===== src/rtl/bin_loader_pkg.sv =====
// bin_loader_pkg
//   Shared definitions for the PDP-8 BIN tape loader: loader states, tape
//   byte constants and the helper that assembles a 12-bit word from the
//   two 6-bit halves of a frame.
package bin_loader_pkg;

    localparam int DATA_W = 12;  // PDP-8 word / address width
    localparam int BYTE_W = 8;   // tape byte width

    typedef enum logic [2:0] {
        IDLE,
        LEADER,
        HI,
        LO,
        DONE
    } state_t;

    localparam logic [BYTE_W-1:0] LEADER_BYTE = 8'h80;
    localparam logic [BYTE_W-1:0] RUBOUT_BYTE = 8'hFF;
    localparam logic [BYTE_W-1:0] FIELD_MASK  = 8'hC0;

    // A frame carries the high six bits first, then the low six bits.
    function automatic logic [DATA_W-1:0] frame_word(input logic [5:0] hi6,
                                                     input logic [5:0] lo6);
        return {hi6, lo6};
    endfunction

endpackage


===== src/rtl/bin_loader.sv =====
// bin_loader
//   Reads a PDP-8 BIN format paper tape byte stream and writes the decoded
//   words into core memory.  Each two-byte frame is held as "pending" until
//   the next frame completes; only then is it committed (origin load or data
//   write plus checksum accumulation).  The frame still pending when the
//   trailer arrives is the checksum and is compared against the running sum.
//
// Ports
//   clock      sole clock, rising edge
//   reset      asynchronous, active-high
//   start      one-cycle pulse: arm the loader (also aborts a load in progress)
//   rx_data    tape byte
//   rx_valid   tape byte present; consumed when rx_valid && rx_ready
//   rx_ready   loader is armed and accepting bytes
//   wr_data    word for the core memory write port
//   wr_addr    address for wr_data
//   wr_en      one-cycle write strobe
//   busy       load in progress (from leader until done)
//   done       load finished; cleared by start
//   cksum_err  checksum mismatch, valid while done=1
//   frame_err  sticky malformed-frame flag; cleared by start
module bin_loader
    import bin_loader_pkg::*;
#(
    parameter int RUBOUT_IGNORE = 1
) (
    input  logic              clock,
    input  logic              reset,
    input  logic              start,
    input  logic [BYTE_W-1:0] rx_data,
    input  logic              rx_valid,
    output logic              rx_ready,
    output logic [DATA_W-1:0] wr_data,
    output logic [DATA_W-1:0] wr_addr,
    output logic              wr_en,
    output logic              busy,
    output logic              done,
    output logic              cksum_err,
    output logic              frame_err
);

    state_t state, next_state;

    logic [BYTE_W-1:0] hi_byte;     // first byte of the frame being received
    logic [BYTE_W-1:0] pend_hi;     // raw bytes of the completed, uncommitted frame
    logic [BYTE_W-1:0] pend_lo;
    logic              pend_valid;
    logic [DATA_W-1:0] address;
    logic [DATA_W-1:0] sum;
    logic [DATA_W-1:0] pend_word;

    logic ignored;
    logic take;
    logic is_leader;

    // Events decoded by the FSM and acted on by the datapath register block.
    logic latch_hi;
    logic frame_done;
    logic bad_lo;
    logic trailer;
    logic arm_busy;

    // Rubouts and field-setting bytes never reach the frame logic.
    assign ignored   = ((RUBOUT_IGNORE != 0) && (rx_data == RUBOUT_BYTE)) ||
                       ((rx_data & FIELD_MASK) == FIELD_MASK);
    assign rx_ready  = (state == LEADER) || (state == HI) || (state == LO);
    assign take      = rx_valid && rx_ready && !ignored;
    assign is_leader = (rx_data == LEADER_BYTE);
    assign pend_word = frame_word(pend_hi[5:0], pend_lo[5:0]);

    always_ff @(posedge clock or posedge reset) begin
        if (reset) begin
            state <= IDLE;
        end else begin
            state <= next_state;
        end
    end

    always_comb begin
        next_state = state;
        latch_hi   = 1'b0;
        frame_done = 1'b0;
        bad_lo     = 1'b0;
        trailer    = 1'b0;
        arm_busy   = 1'b0;

        if (start) begin
            // Arms from idle/done and aborts any load in progress.
            next_state = LEADER;
        end else begin
            case (state)
                LEADER: begin
                    if (take) begin
                        arm_busy = 1'b1;
                        if (!is_leader) begin
                            latch_hi   = 1'b1;
                            next_state = LO;
                        end
                    end
                end
                HI: begin
                    if (take) begin
                        if (is_leader) begin
                            // Leader bytes before any complete frame are harmless.
                            if (pend_valid) begin
                                trailer    = 1'b1;
                                next_state = DONE;
                            end
                        end else begin
                            latch_hi   = 1'b1;
                            next_state = LO;
                        end
                    end
                end
                LO: begin
                    if (take) begin
                        next_state = HI;
                        if (rx_data[7] || rx_data[6]) begin
                            bad_lo = 1'b1;
                        end else begin
                            frame_done = 1'b1;
                        end
                    end
                end
                default: ;  // IDLE and DONE wait for start
            endcase
        end
    end

    always_ff @(posedge clock or posedge reset) begin
        if (reset) begin
            wr_en      <= 1'b0;
            wr_addr    <= '0;
            wr_data    <= '0;
            busy       <= 1'b0;
            done       <= 1'b0;
            cksum_err  <= 1'b0;
            frame_err  <= 1'b0;
            sum        <= '0;
            address    <= '0;
            hi_byte    <= '0;
            pend_hi    <= '0;
            pend_lo    <= '0;
            pend_valid <= 1'b0;
        end else begin
            wr_en <= 1'b0;
            if (start) begin
                busy       <= 1'b0;
                done       <= 1'b0;
                cksum_err  <= 1'b0;
                frame_err  <= 1'b0;
                sum        <= '0;
                pend_valid <= 1'b0;
            end else begin
                if (arm_busy) begin
                    busy <= 1'b1;
                end
                if (latch_hi) begin
                    hi_byte <= rx_data;
                end
                if (bad_lo) begin
                    frame_err <= 1'b1;
                end
                if (frame_done) begin
                    // New frame becomes pending; the previous one is committed.
                    pend_hi    <= hi_byte;
                    pend_lo    <= rx_data;
                    pend_valid <= 1'b1;
                    if (pend_valid) begin
                        sum <= sum + {{(DATA_W-BYTE_W){1'b0}}, pend_hi}
                                   + {{(DATA_W-BYTE_W){1'b0}}, pend_lo};
                        if (pend_hi[6]) begin
                            address <= pend_word;
                        end else begin
                            wr_en   <= 1'b1;
                            wr_addr <= address;
                            wr_data <= pend_word;
                            address <= address + 12'd1;
                        end
                    end
                end
                if (trailer) begin
                    // The frame left pending at the trailer is the checksum.
                    done       <= 1'b1;
                    busy       <= 1'b0;
                    cksum_err  <= (pend_word != sum);
                    pend_valid <= 1'b0;
                end
            end
        end
    end

endmodule

===== config.mk =====
export PLATFORM = ihp-sg13g2
export DESIGN_NAME = bin_loader
export DESIGN_NICKNAME = d
export VERILOG_FILES = /design/src/rtl/bin_loader_pkg.sv /design/src/rtl/bin_loader.sv
export SDC_FILE = /design/constraint.sdc
export NUM_CORES = 1
export LEC_CHECK = 0
export BUFFER_PORTS_ARGS = -buffer_cell sg13g2_buf_2
export CELL_PAD_IN_SITES_DETAIL_PLACEMENT = 0
export CELL_PAD_IN_SITES_GLOBAL_PLACEMENT = 1
export CORE_MARGIN = 17
export CORE_UTILIZATION = 44
export CTS_CLUSTER_DIAMETER = 40
export DETAILED_ROUTE_END_ITERATION = 12
export PLACE_DENSITY = 0.74
export SLEW_MARGIN = 15
export SYNTH_ARGS = -nofsm -noshare
export SYNTH_HDL_FRONTEND = slang
export SYNTH_SLANG_ARGS = --single-unit

===== constraint.sdc =====
create_clock -name clock -period 2.05 [get_ports clock]
set_clock_uncertainty 0.05 [all_clocks]
set_input_delay 0.1025 -clock clock [delete_from_list [all_inputs] [get_ports clock]]
set_output_delay 0.1025 -clock clock [all_outputs]
set_load 0.02 [all_outputs]

==> results of run 1 <==
-- layout by cell type (no fill, tap or decap), types with 5 or more instances in the layout --
cell | netlist | final
o21ai_1 | 33 | 33
nor2b_1 | 5 | 5
xnor2_1 | 23 | 23
nor2_1 | 35 | 33
dlygate4sd3_1 | 0 | 9
nand3b_1 | 7 | 7
buf_8 | 7 | 18
mux2_1 | 48 | 48
a221oi_1 | 5 | 5
a22oi_1 | 14 | 14
nor3_1 | 14 | 14
nor4_1 | 7 | 6
buf_2 | 2 | 47
a21o_1 | 8 | 8
xor2_1 | 11 | 11
or2_1 | 8 | 8
and2_1 | 11 | 10
inv_1 | 21 | 36
dfrbpq_1 | 81 | 77
nand2_1 | 29 | 29
a21oi_1 | 33 | 29
buf_1 | 27 | 65
nand3_1 | 11 | 11
-- worst paths after layout --
| kind | endpoint | slack [ps] | cells past startpoint |
|---|---|---|---|
| min | frame_err | 30 | 3 |
| max in group asynchronous | address[10] | 1360 | 4 |
| max reg2reg | sum[10] | -50 | 13 |
| min reg2reg | frame_err | 230 | 2 |
| min in group asynchronous | wr_addr[5] | 40 | 2 |
| max | sum[10] | -50 | 13 |
-- critical path, cell delays in order, from the launching register on --
cell and delay [ps]:
dfrbpq_2 190, xor2_1 130, xor2_1 210, o21ai_1 120, a221oi_1 200, buf_1 120
nor4_2 40, a221oi_1 170, buf_2 130, buf_2 100, a22oi_1 90, nor4_2 220
a21o_1 160, a21oi_1 60
-- layer usage --
metal / GRT usage [%] / vias to the layer above
Metal1: - / 1885
Metal2: 17.9 / 1650
Metal3: 11.9 / 78
Metal4: 0.0784 / 4
Metal5: 0 / -
-- what timing repair did --
item | 4_1_cts | 5_1_grt
gates resized for setup | 0 | 18
hold endpoints to repair | 15 | 0
setup buffers | 3 | 12
setup endpoints to repair | 3 | 7
pin swaps | 4 | 22
hold buffers | 9 | 0
-- sequential cells by signal, indices dropped and copies added (netlist names) --
register and count:
pend_hi 8, wr_en 1, pend_lo 8, busy 1
sum 12, wr_data 12, frame_err 1, done 1
state 3, pend_valid 1, wr_addr 12, address 12
hi_byte 8, cksum_err 1
-- kinds of logic after synthesis --
logic type | synth area share (%)
flops | 48.5
mux | 11.4
compound gates | 11.3
buf+inv | 6.92
simple gates | 15.8
xor+xnor | 6.04
-- area by class of cell --
| type | count | share of cell area (%) |
|---|---|---|
| Sequential cell | 81 | 42.5 |
| Multi-Input combinational cell | 322 | 39.4 |
| Timing Repair Buffer | 124 | 11.8 |
| Clock buffer | 17 | 4.19 |
| Inverter | 21 | 1.22 |
| Clock inverter | 15 | 0.873 |
-- synthesized netlist by cell type, drive strengths merged --
master	n	share of area, %
nor4	9	1.5
mux2	51	11
or4	2	0.36
xor2	11	2.0
nand4	4	0.53
o21ai	33	3.7
nor3	14	1.6
and4	1	0.18
and2	11	1.2
a22oi	14	1.9
xnor2	23	4.1
or2	8	0.89
or3	1	0.18
a21o	8	1.2
nand3	11	1.2
buf	41	5.5
and3	2	0.31
a221oi	5	0.89
nor2	36	3.2
inv	21	1.4
nand2b	4	0.44
nand2	29	2.6
nand3b	7	1.1
nor2b	5	0.55
a21oi	33	3.7
dfrbpq	81	49
-- stage by stage --
step	instance area, um^2	total power, mW	hold WS [ps]
after floorplan	8180	3.04	174
after detailed placement	8560	3.17	224
after global placement	8560	3.15	223
after CTS	9210	4.24	17.8
after global routing	9350	4.46	31.1
final	9350	4.26	33.0
-- report_power, final --
group / internal, mW / switching [mW] / total (mW)
clock: 0.610 / 0.445 / 1.06
combinational: 0.378 / 0.406 / 0.783
sequential: 2.31 / 0.110 / 2.42
==> metrics.txt, run 1 <==
sum of overflow across all layers after global routing=0; DR iter-0 viols=223; Total Die Area=roughly 29,000 um^2; worst min-delay path category=primary input to flip-flop; sum of negative setup slack=-125 ps; critical setup path kind=flip-flop to flip-flop; number of unique standard cell types used by synthesis=32; pre-CTS setup slack=-50.8 ps; Clk pin slew, worst setup/hold paths=40 ps; io pins=42; power density normalized to cell area=around 460 nW/um^2; well tap count=0; number of buffers added by the clock tree synthesis step=17; Synth Area per Inst=about 18 um^2; number of global-route vias before repair=around 3,700; Net Count, Synth=477; register bit count reported by yosys=around 80; router iterations before antenna repair=4; Metal4 Wirelength=roughly 350 um; CTS H-tree depth=4; upper clock frequency limit=~0.48 GHz; post-synthesis instance area=~8200 um^2; fin cells=580; FP Rows=35; # DRC=0; count of warnings emitted by yosys=1; buffer type at the clock tree root=buf_4; source of the critical timing path=pend_lo[4]; GPL Wtd Cong=around 0.5; Routed Antenna Nets=0; fillers=1,026; Arr. time, crit path=roughly 2300 ps; largest driver fanout on the critical path=4; clock network latency to the later pin of the worst-skew pair=330 ps; area occupied by multi-input gates=~3700 um^2; number of clock sinks seen by CTS=a little over 80; Std-Cell Core Area=between 15,000 and 20,000 um^2; min cycle time layout=approximately 2100 ps; RSZ-0062 raised after global routing=yes; Bufs on Longest Clock Path=2; worst min-delay path startpoint=start; die outline height=approximately 170 um; global-route total usage across every layer=around 7.3%; part of the Yosys area used for sequential elements=48.5%; sort of element at the end of the critical path=flip-flop; number of hold-slack violations in the final timing report=0; routed length on Metal2=approximately 7700 um; die boundary width=170 um; count of pins over their slew limit=0; share of the core filled with cells=a little over half; total number of nets in the final design=around 580; maximum number of pins on one net before global-route repair=17; Worst Setup Start Kind=flip-flop; Cells after DPL=526; Reg area=around 4000 um^2; synthesis-to-layout area growth=14.4%; detailed-route wire length per cell=between 20 and 30 um; CTS tree=done; Synth Instances=465; violations in the final reports=fanout limit, setup timing; count of vias placed by the detailed router=roughly 3,600; Inserted Diodes=0; vias per cell=6.24; transition time of the tightest slew-check pin=about 270 ps; wire length of the first global-routing pass=between 20,000 and 25,000 um; sum of Metal3 wire segment lengths after detailed routing=6840 um; number of max-fanout violations in the final report=1; layout cell share with drive strength beyond 1=between 10 and 15%; initial antenna violation count=0; highest ir drop seen on vdd=roughly 6.8 mV; critical path required time=roughly 2200 ps; count of buffers inserted at the top-level ports=41; top routing layer in use=Metal5; max_slew headroom=between 80% and 90%; leakage power=around 600 nW; sum of net half-perimeters after detailed placement=approximately 11,000 um; outcome=complete, but fails checks; final worst path period share=102%; post-route setup slack=-50.0 ps; number of setup violations in the final report=4; RR Startpoint=pend_lo[4]; max-capacitance violation count=0; effective utilization at floorplan=between 40% and 50%; final WL=14,900 um
Power figures use the tool's default switching activity.
==> inputs of run 2 (changes only) <==
Settings changed: HOLD_SLACK_MARGIN from default to 0.12.
==> run 2 against run 1 <==
Effect of this change: sequential power hardly changed; combinational power hardly changed; highest routed layer unchanged; final area is 0.35% higher; non-clock buffer count is 2 higher; the run still ends with fanout limit, setup timing unresolved.
==> metrics.txt, run 2 (synthesis results as in run 1) <==
outcome=complete, but fails checks; violations in the final reports=fanout limit, setup timing; routed length on Metal2=7780 um (+0.50%); Clk pin slew, worst setup/hold paths=40 ps (about the same); synthesis-to-layout area growth=14.8%; Std-Cell Core Area=18,000 um^2 (unchanged); FP Rows=35 (unchanged); router iterations before antenna repair=4 (unchanged); Worst Hold Slack=232 ps (+199 ps); critical path required time=2210 ps (about the same); critical setup path kind=flip-flop to flip-flop; register-to-register path setup slack=-40 ps (about the same); min cycle time layout=2090 ps (-6.33 ps); largest driver fanout on the critical path=4 (unchanged); initial antenna violation count=0 (unchanged); Arr. time, crit path=2250 ps (about the same); die boundary width=170 um (unchanged); layout cell share with drive strength beyond 1=14.8% (-0.051 points); number of setup violations in the final report=4 (unchanged); io pins=42 (unchanged); Inserted Diodes=0 (unchanged); maximum number of pins on one net before global-route repair=17 (unchanged); sum of net half-perimeters after detailed placement=11,200 um (unchanged); well tap count=0 (unchanged); number of max-fanout violations in the final report=1 (unchanged); RR Startpoint=sum[4]; highest ir drop seen on vdd=6.76 mV (-0.41%); R2R depth=13 (unchanged); DR iter-0 viols=212 (-4.9%); Total Die Area=29,000 um^2 (unchanged); Routed Antenna Nets=0 (unchanged); number of hold-slack violations in the final timing report=0 (unchanged); Bufs on Longest Clock Path=2 (unchanged); max_slew headroom=89.3% (about the same); wire length of the first global-routing pass=24,300 um (+0.38%); post-route setup slack=-43.6 ps (+6.33 ps); total number of nets in the final design=581 (+0.35%); most frequent standard cell in the layout excluding fill and tap cells=dfrbpq_1; clock network latency to the later pin of the worst-skew pair=330 ps (about the same); number of buffers added by the clock tree synthesis step=17 (unchanged); GPL Wtd Cong=0.498 (unchanged); # DRC=0 (unchanged); Worst Setup Start Kind=flip-flop; RSZ-0062 raised after global routing=yes; most frequent cells in the layout=dfrbpq_1, buf_1, mux2_1; share of the core filled with cells=52.2% (+0.18 points); count of buffers inserted at the top-level ports=41 (unchanged); Metal4 Wirelength=351 um (+0.86%); CTS H-tree depth=4 (unchanged); global-route total usage across every layer=7.34% (+0.021 points); number of global-route vias before repair=3,760 (+0.43%); worst min-delay path category=flip-flop to flip-flop; sum of overflow across all layers after global routing=0 (unchanged); final WL=14,900 um (about the same); number of clock sinks seen by CTS=81 (unchanged); leakage power=587 nW (-0.13%); upper clock frequency limit=0.478 GHz (+0.30%); final worst path period share=102% (-0.31 points); count of vias placed by the detailed router=3,613 (-0.11%); die outline height=170 um (unchanged); max-capacitance violation count=0 (unchanged); transition time of the tightest slew-check pin=268 ps (-1.84 ps); CTS tree=done; Power Total=4.26 mW (about the same); sum of Metal3 wire segment lengths after detailed routing=6810 um (-0.37%); vias per cell=6.21 (-0.45%); buffer type at the clock tree root=buf_4; endpoint of the worst register-to-register path=sum[10]; worst min-delay path startpoint=frame_err; effective utilization at floorplan=45.5% (unchanged); Min-Delay Path Depth=2 (-1); power density normalized to cell area=454 nW/um^2 (-0.31%); hold worst-path end=frame_err; detailed-route wire length per cell=25.7 um (-0.29%); count of pins over their slew limit=0 (unchanged); sort of element at the end of the critical path=flip-flop
==> run 2: metrics by stage <==
stage               std cells  setup WS (ps)  area [um^2]  setup TNS (ps)
detailed placement        526          -50.8         8560           -95.2
finish                    582          -43.6         9390           -99.7
global route              582           -158         9390            -669
CTS                       572           2.04         9240               0
floorplan                 465           8.96         8180               0
global placement          526           72.2         8560               0
==> run 2: worst max path at each step <==
stage	from	endpoint	slack (ps)	depth (start not counted)
global route	pend_lo[4]	sum[8]	-160	12
finish	sum[4]	sum[10]	-40	13
floorplan	pend_lo[2]	sum[11]	9	13
CTS	pend_lo[4]	sum[8]	2	12
detailed placement	pend_lo[4]	sum[8]	-50	12
global placement	pend_lo[4]	sum[11]	70	12
==> run 2: repair_timing <==
item / 4_1_cts / 5_1_grt
hold buffers: 11 / 0
endpoints found under the hold margin: 22 / 0
setup buffers: 3 / 12
resized for setup: 0 / 18
setup endpoints to repair: 3 / 7
pin swaps: 4 / 22
==> run 2: cell type report <==
cell class / instances / area, um^2
Fill cell: 1023 / 8590
Sequential cell: 81 / 3980
Multi-Input combinational cell: 322 / 3680
Timing Repair Buffer: 126 / 1140
Clock buffer: 17 / 392
Inverter: 21 / 114
Clock inverter: 15 / 81.6
==> run 2: per-layer routing <==
metal,vias up,track usage (%),part of all wire (%)
Metal1,1889,-,-
Metal2,1647,18.0,52
Metal3,75,11.9,46
Metal4,2,0.0784,2.3
Metal5,-,0,0.047
==> run 2: critical path, stage by stage, from the launching register on <==
cell,delay (ps)
dfrbpq_2,190
xor2_1,130
xor2_1,210
o21ai_1,110
a221oi_1,200
buf_1,120
nor4_2,40
a221oi_1,170
buf_2,130
buf_2,100
a22oi_1,90
nor4_2,220
a21o_1,160
a21oi_1,60
==> run 2: where the power goes <==
group / switching [mW] / total, mW / internal, mW
registers: 0.110 / 2.42 / 2.31
logic: 0.405 / 0.784 / 0.380
clock network: 0.445 / 1.06 / 0.610
==> inputs of run 3 (changes only) <==
Settings changed: REMOVE_ABC_BUFFERS from default to 1.
==> run 3 against run 2 <==
Effect of this change: the run ends with fanout limit unresolved; critical path depth unchanged; maximum frequency increased by 3.9%; count of clock-buffer cells in the layout unchanged; largest cell class unchanged; largest power group unchanged; highest routed layer is now Metal4.
==> metrics.txt, run 3 (synthesis results as in run 1) <==
outcome=complete, but fails checks; violations in the final reports=fanout limit; buffer type at the clock tree root=buf_4; effective utilization at floorplan=45.5% (unchanged); global-route total usage across every layer=6.94% (-0.39 points); critical path required time=2220 ps (about the same); register-to-register path setup slack=40 ps (+80 ps); number of hold-slack violations in the final timing report=0 (unchanged); DR iter-0 viols=271 (+28%); layout cell share with drive strength beyond 1=14.4% (-0.42 points); count of pins over their slew limit=0 (unchanged); worst min-delay path category=flip-flop to flip-flop; clock network latency to the later pin of the worst-skew pair=340 ps (about the same); final WL=14,400 um (-3.8%); max-capacitance violation count=0 (unchanged); sum of overflow across all layers after global routing=0 (unchanged); Inserted Diodes=0 (unchanged); initial antenna violation count=0 (unchanged); CTS tree=done; endpoint of the worst register-to-register path=sum[11]; die outline height=170 um (unchanged); number of global-route vias before repair=3,534 (-6.0%); Total Die Area=29,000 um^2 (unchanged); highest ir drop seen on vdd=3.87 mV (-43%); count of buffers inserted at the top-level ports=41 (unchanged); wire length of the first global-routing pass=22,900 um (-5.9%); CTS H-tree depth=4 (unchanged); count of vias placed by the detailed router=3,565 (-1.3%); Worst Setup Start Kind=flip-flop; critical setup path kind=flip-flop to flip-flop; RR Startpoint=sum[2]; vias per cell=6.17 (-0.65%); well tap count=0 (unchanged); leakage power=593 nW (+1.1%); number of max-fanout violations in the final report=1 (unchanged); last element of the critical path=sum[11]; RSZ-0062 raised after global routing=yes; source of the critical timing path=sum[2]; maximum number of pins on one net before global-route repair=17 (unchanged); largest driver fanout on the critical path=4 (unchanged); sum of net half-perimeters after detailed placement=11,000 um (-1.6%); die boundary width=170 um (unchanged); detailed-route wire length per cell=24.9 um (-3.1%); number of setup violations in the final report=0 (-4); transition time of the tightest slew-check pin=258 ps (-9.77 ps); R2R depth=13 (unchanged); area occupied by multi-input gates=3670 um^2 (-0.25%); most frequent cells in the layout=dfrbpq_1, buf_1, buf_2; FP Rows=35 (unchanged); placement-stage cell area=8550 um^2 (-0.21%); # DRC=0 (unchanged); Std-Cell Core Area=18,000 um^2 (unchanged); power density normalized to cell area=452 nW/um^2 (-0.38%); number of buffers added by the clock tree synthesis step=17 (unchanged); Routed Antenna Nets=0 (unchanged); final worst path period share=98.3% (-3.8 points); Finished Cell Area=9320 um^2 (-0.72%); Arr. time, crit path=2190 ps (-60 ps); max_slew headroom=89.7% (+0.39 points); synthesis-to-layout area growth=14.0%; io pins=42 (unchanged); min cycle time layout=2010 ps (-78.7 ps); number of clock sinks seen by CTS=81 (unchanged); Clk pin slew, worst setup/hold paths=40 ps (about the same); Bufs on Longest Clock Path=2 (unchanged); upper clock frequency limit=0.496 GHz (+3.9%); sum of negative setup slack=0 ps (+99.7 ps); fillers=1,004 (-1.9%); Reg area=3980 um^2 (unchanged); GPL Wtd Cong=0.472 (-5.2%); most frequent standard cell in the layout excluding fill and tap cells=dfrbpq_1; total number of nets in the final design=577 (-0.69%); sort of element at the end of the critical path=flip-flop; router iterations before antenna repair=4 (unchanged)
-- run 3: final cells by class --
type	count	share of cell area (%)
Clock buffer	17	4.21
Inverter	21	1.23
Timing Repair Buffer	122	11.6
Clock inverter	15	0.876
Sequential cell	81	42.7
Multi-Input combinational cell	322	39.4
-- run 3: critical path, stage by stage (launching register included) --
cell      delay (ps)
dfrbpq_2         200
xnor2_1          110
xnor2_1          130
nand3_1          140
a221oi_1         250
buf_2            150
nor3_2            30
o21ai_1          120
buf_2            110
nand3_1          110
buf_1            100
nor2b_2           90
nor4_2           120
mux2_1           190
-- run 3: per-layer routing --
metal,GRT usage [%],routed length (um),up-vias
Metal5,0,0,-
Metal4,0.314,510,0
Metal3,10.9,6270,73
Metal2,17.3,7600,1612
Metal1,-,-,1880
-- run 3: power breakdown --
| group | total [mW] | switching [mW] | internal, mW |
|---|---|---|---|
| registers | 2.41 | 0.0963 | 2.31 |
| logic | 0.760 | 0.403 | 0.357 |
| clock network | 1.05 | 0.435 | 0.611 |
-- run 3: repair_timing --
| item | 4_1_cts | 5_1_grt |
|---|---|---|
| pin swaps | 1 | 16 |
| endpoints found under the setup margin | 1 | 6 |
| gates resized for setup | 0 | 13 |
| setup buffers | 0 | 10 |
| hold endpoints to repair | 24 | 0 |
| cloned | 0 | 0 |
| hold buffers | 11 | 0 |
-- run 3: worst min-delay path by stage --
stage	from	end	slack, ps	cells after the start
global route	done	done	280	2
detailed placement	hi_byte[7]	hi_byte[7]	240	2
CTS	hi_byte[7]	hi_byte[7]	250	2
floorplan	start	done	110	1
finish	hi_byte[7]	hi_byte[7]	240	2
global placement	done	done	230	2
-- run 3: through the flow --
stage / std cells / total power, mW / setup slack [ps] / util, % / hold slack (ps)
3_3_place_gp: 525 / 3.15 / 73.3 / 47.6 / 231
3_5_place_dp: 525 / 3.17 / 6.00 / 47.6 / 239
6_report: 578 / 4.22 / 35.0 / 51.9 / 245
5_1_grt: 578 / 4.42 / -79.6 / 51.9 / 276
2_1_floorplan: 424 / 2.92 / -580 / - / 105
4_1_cts: 568 / 4.23 / 5.30 / 51.2 / 249
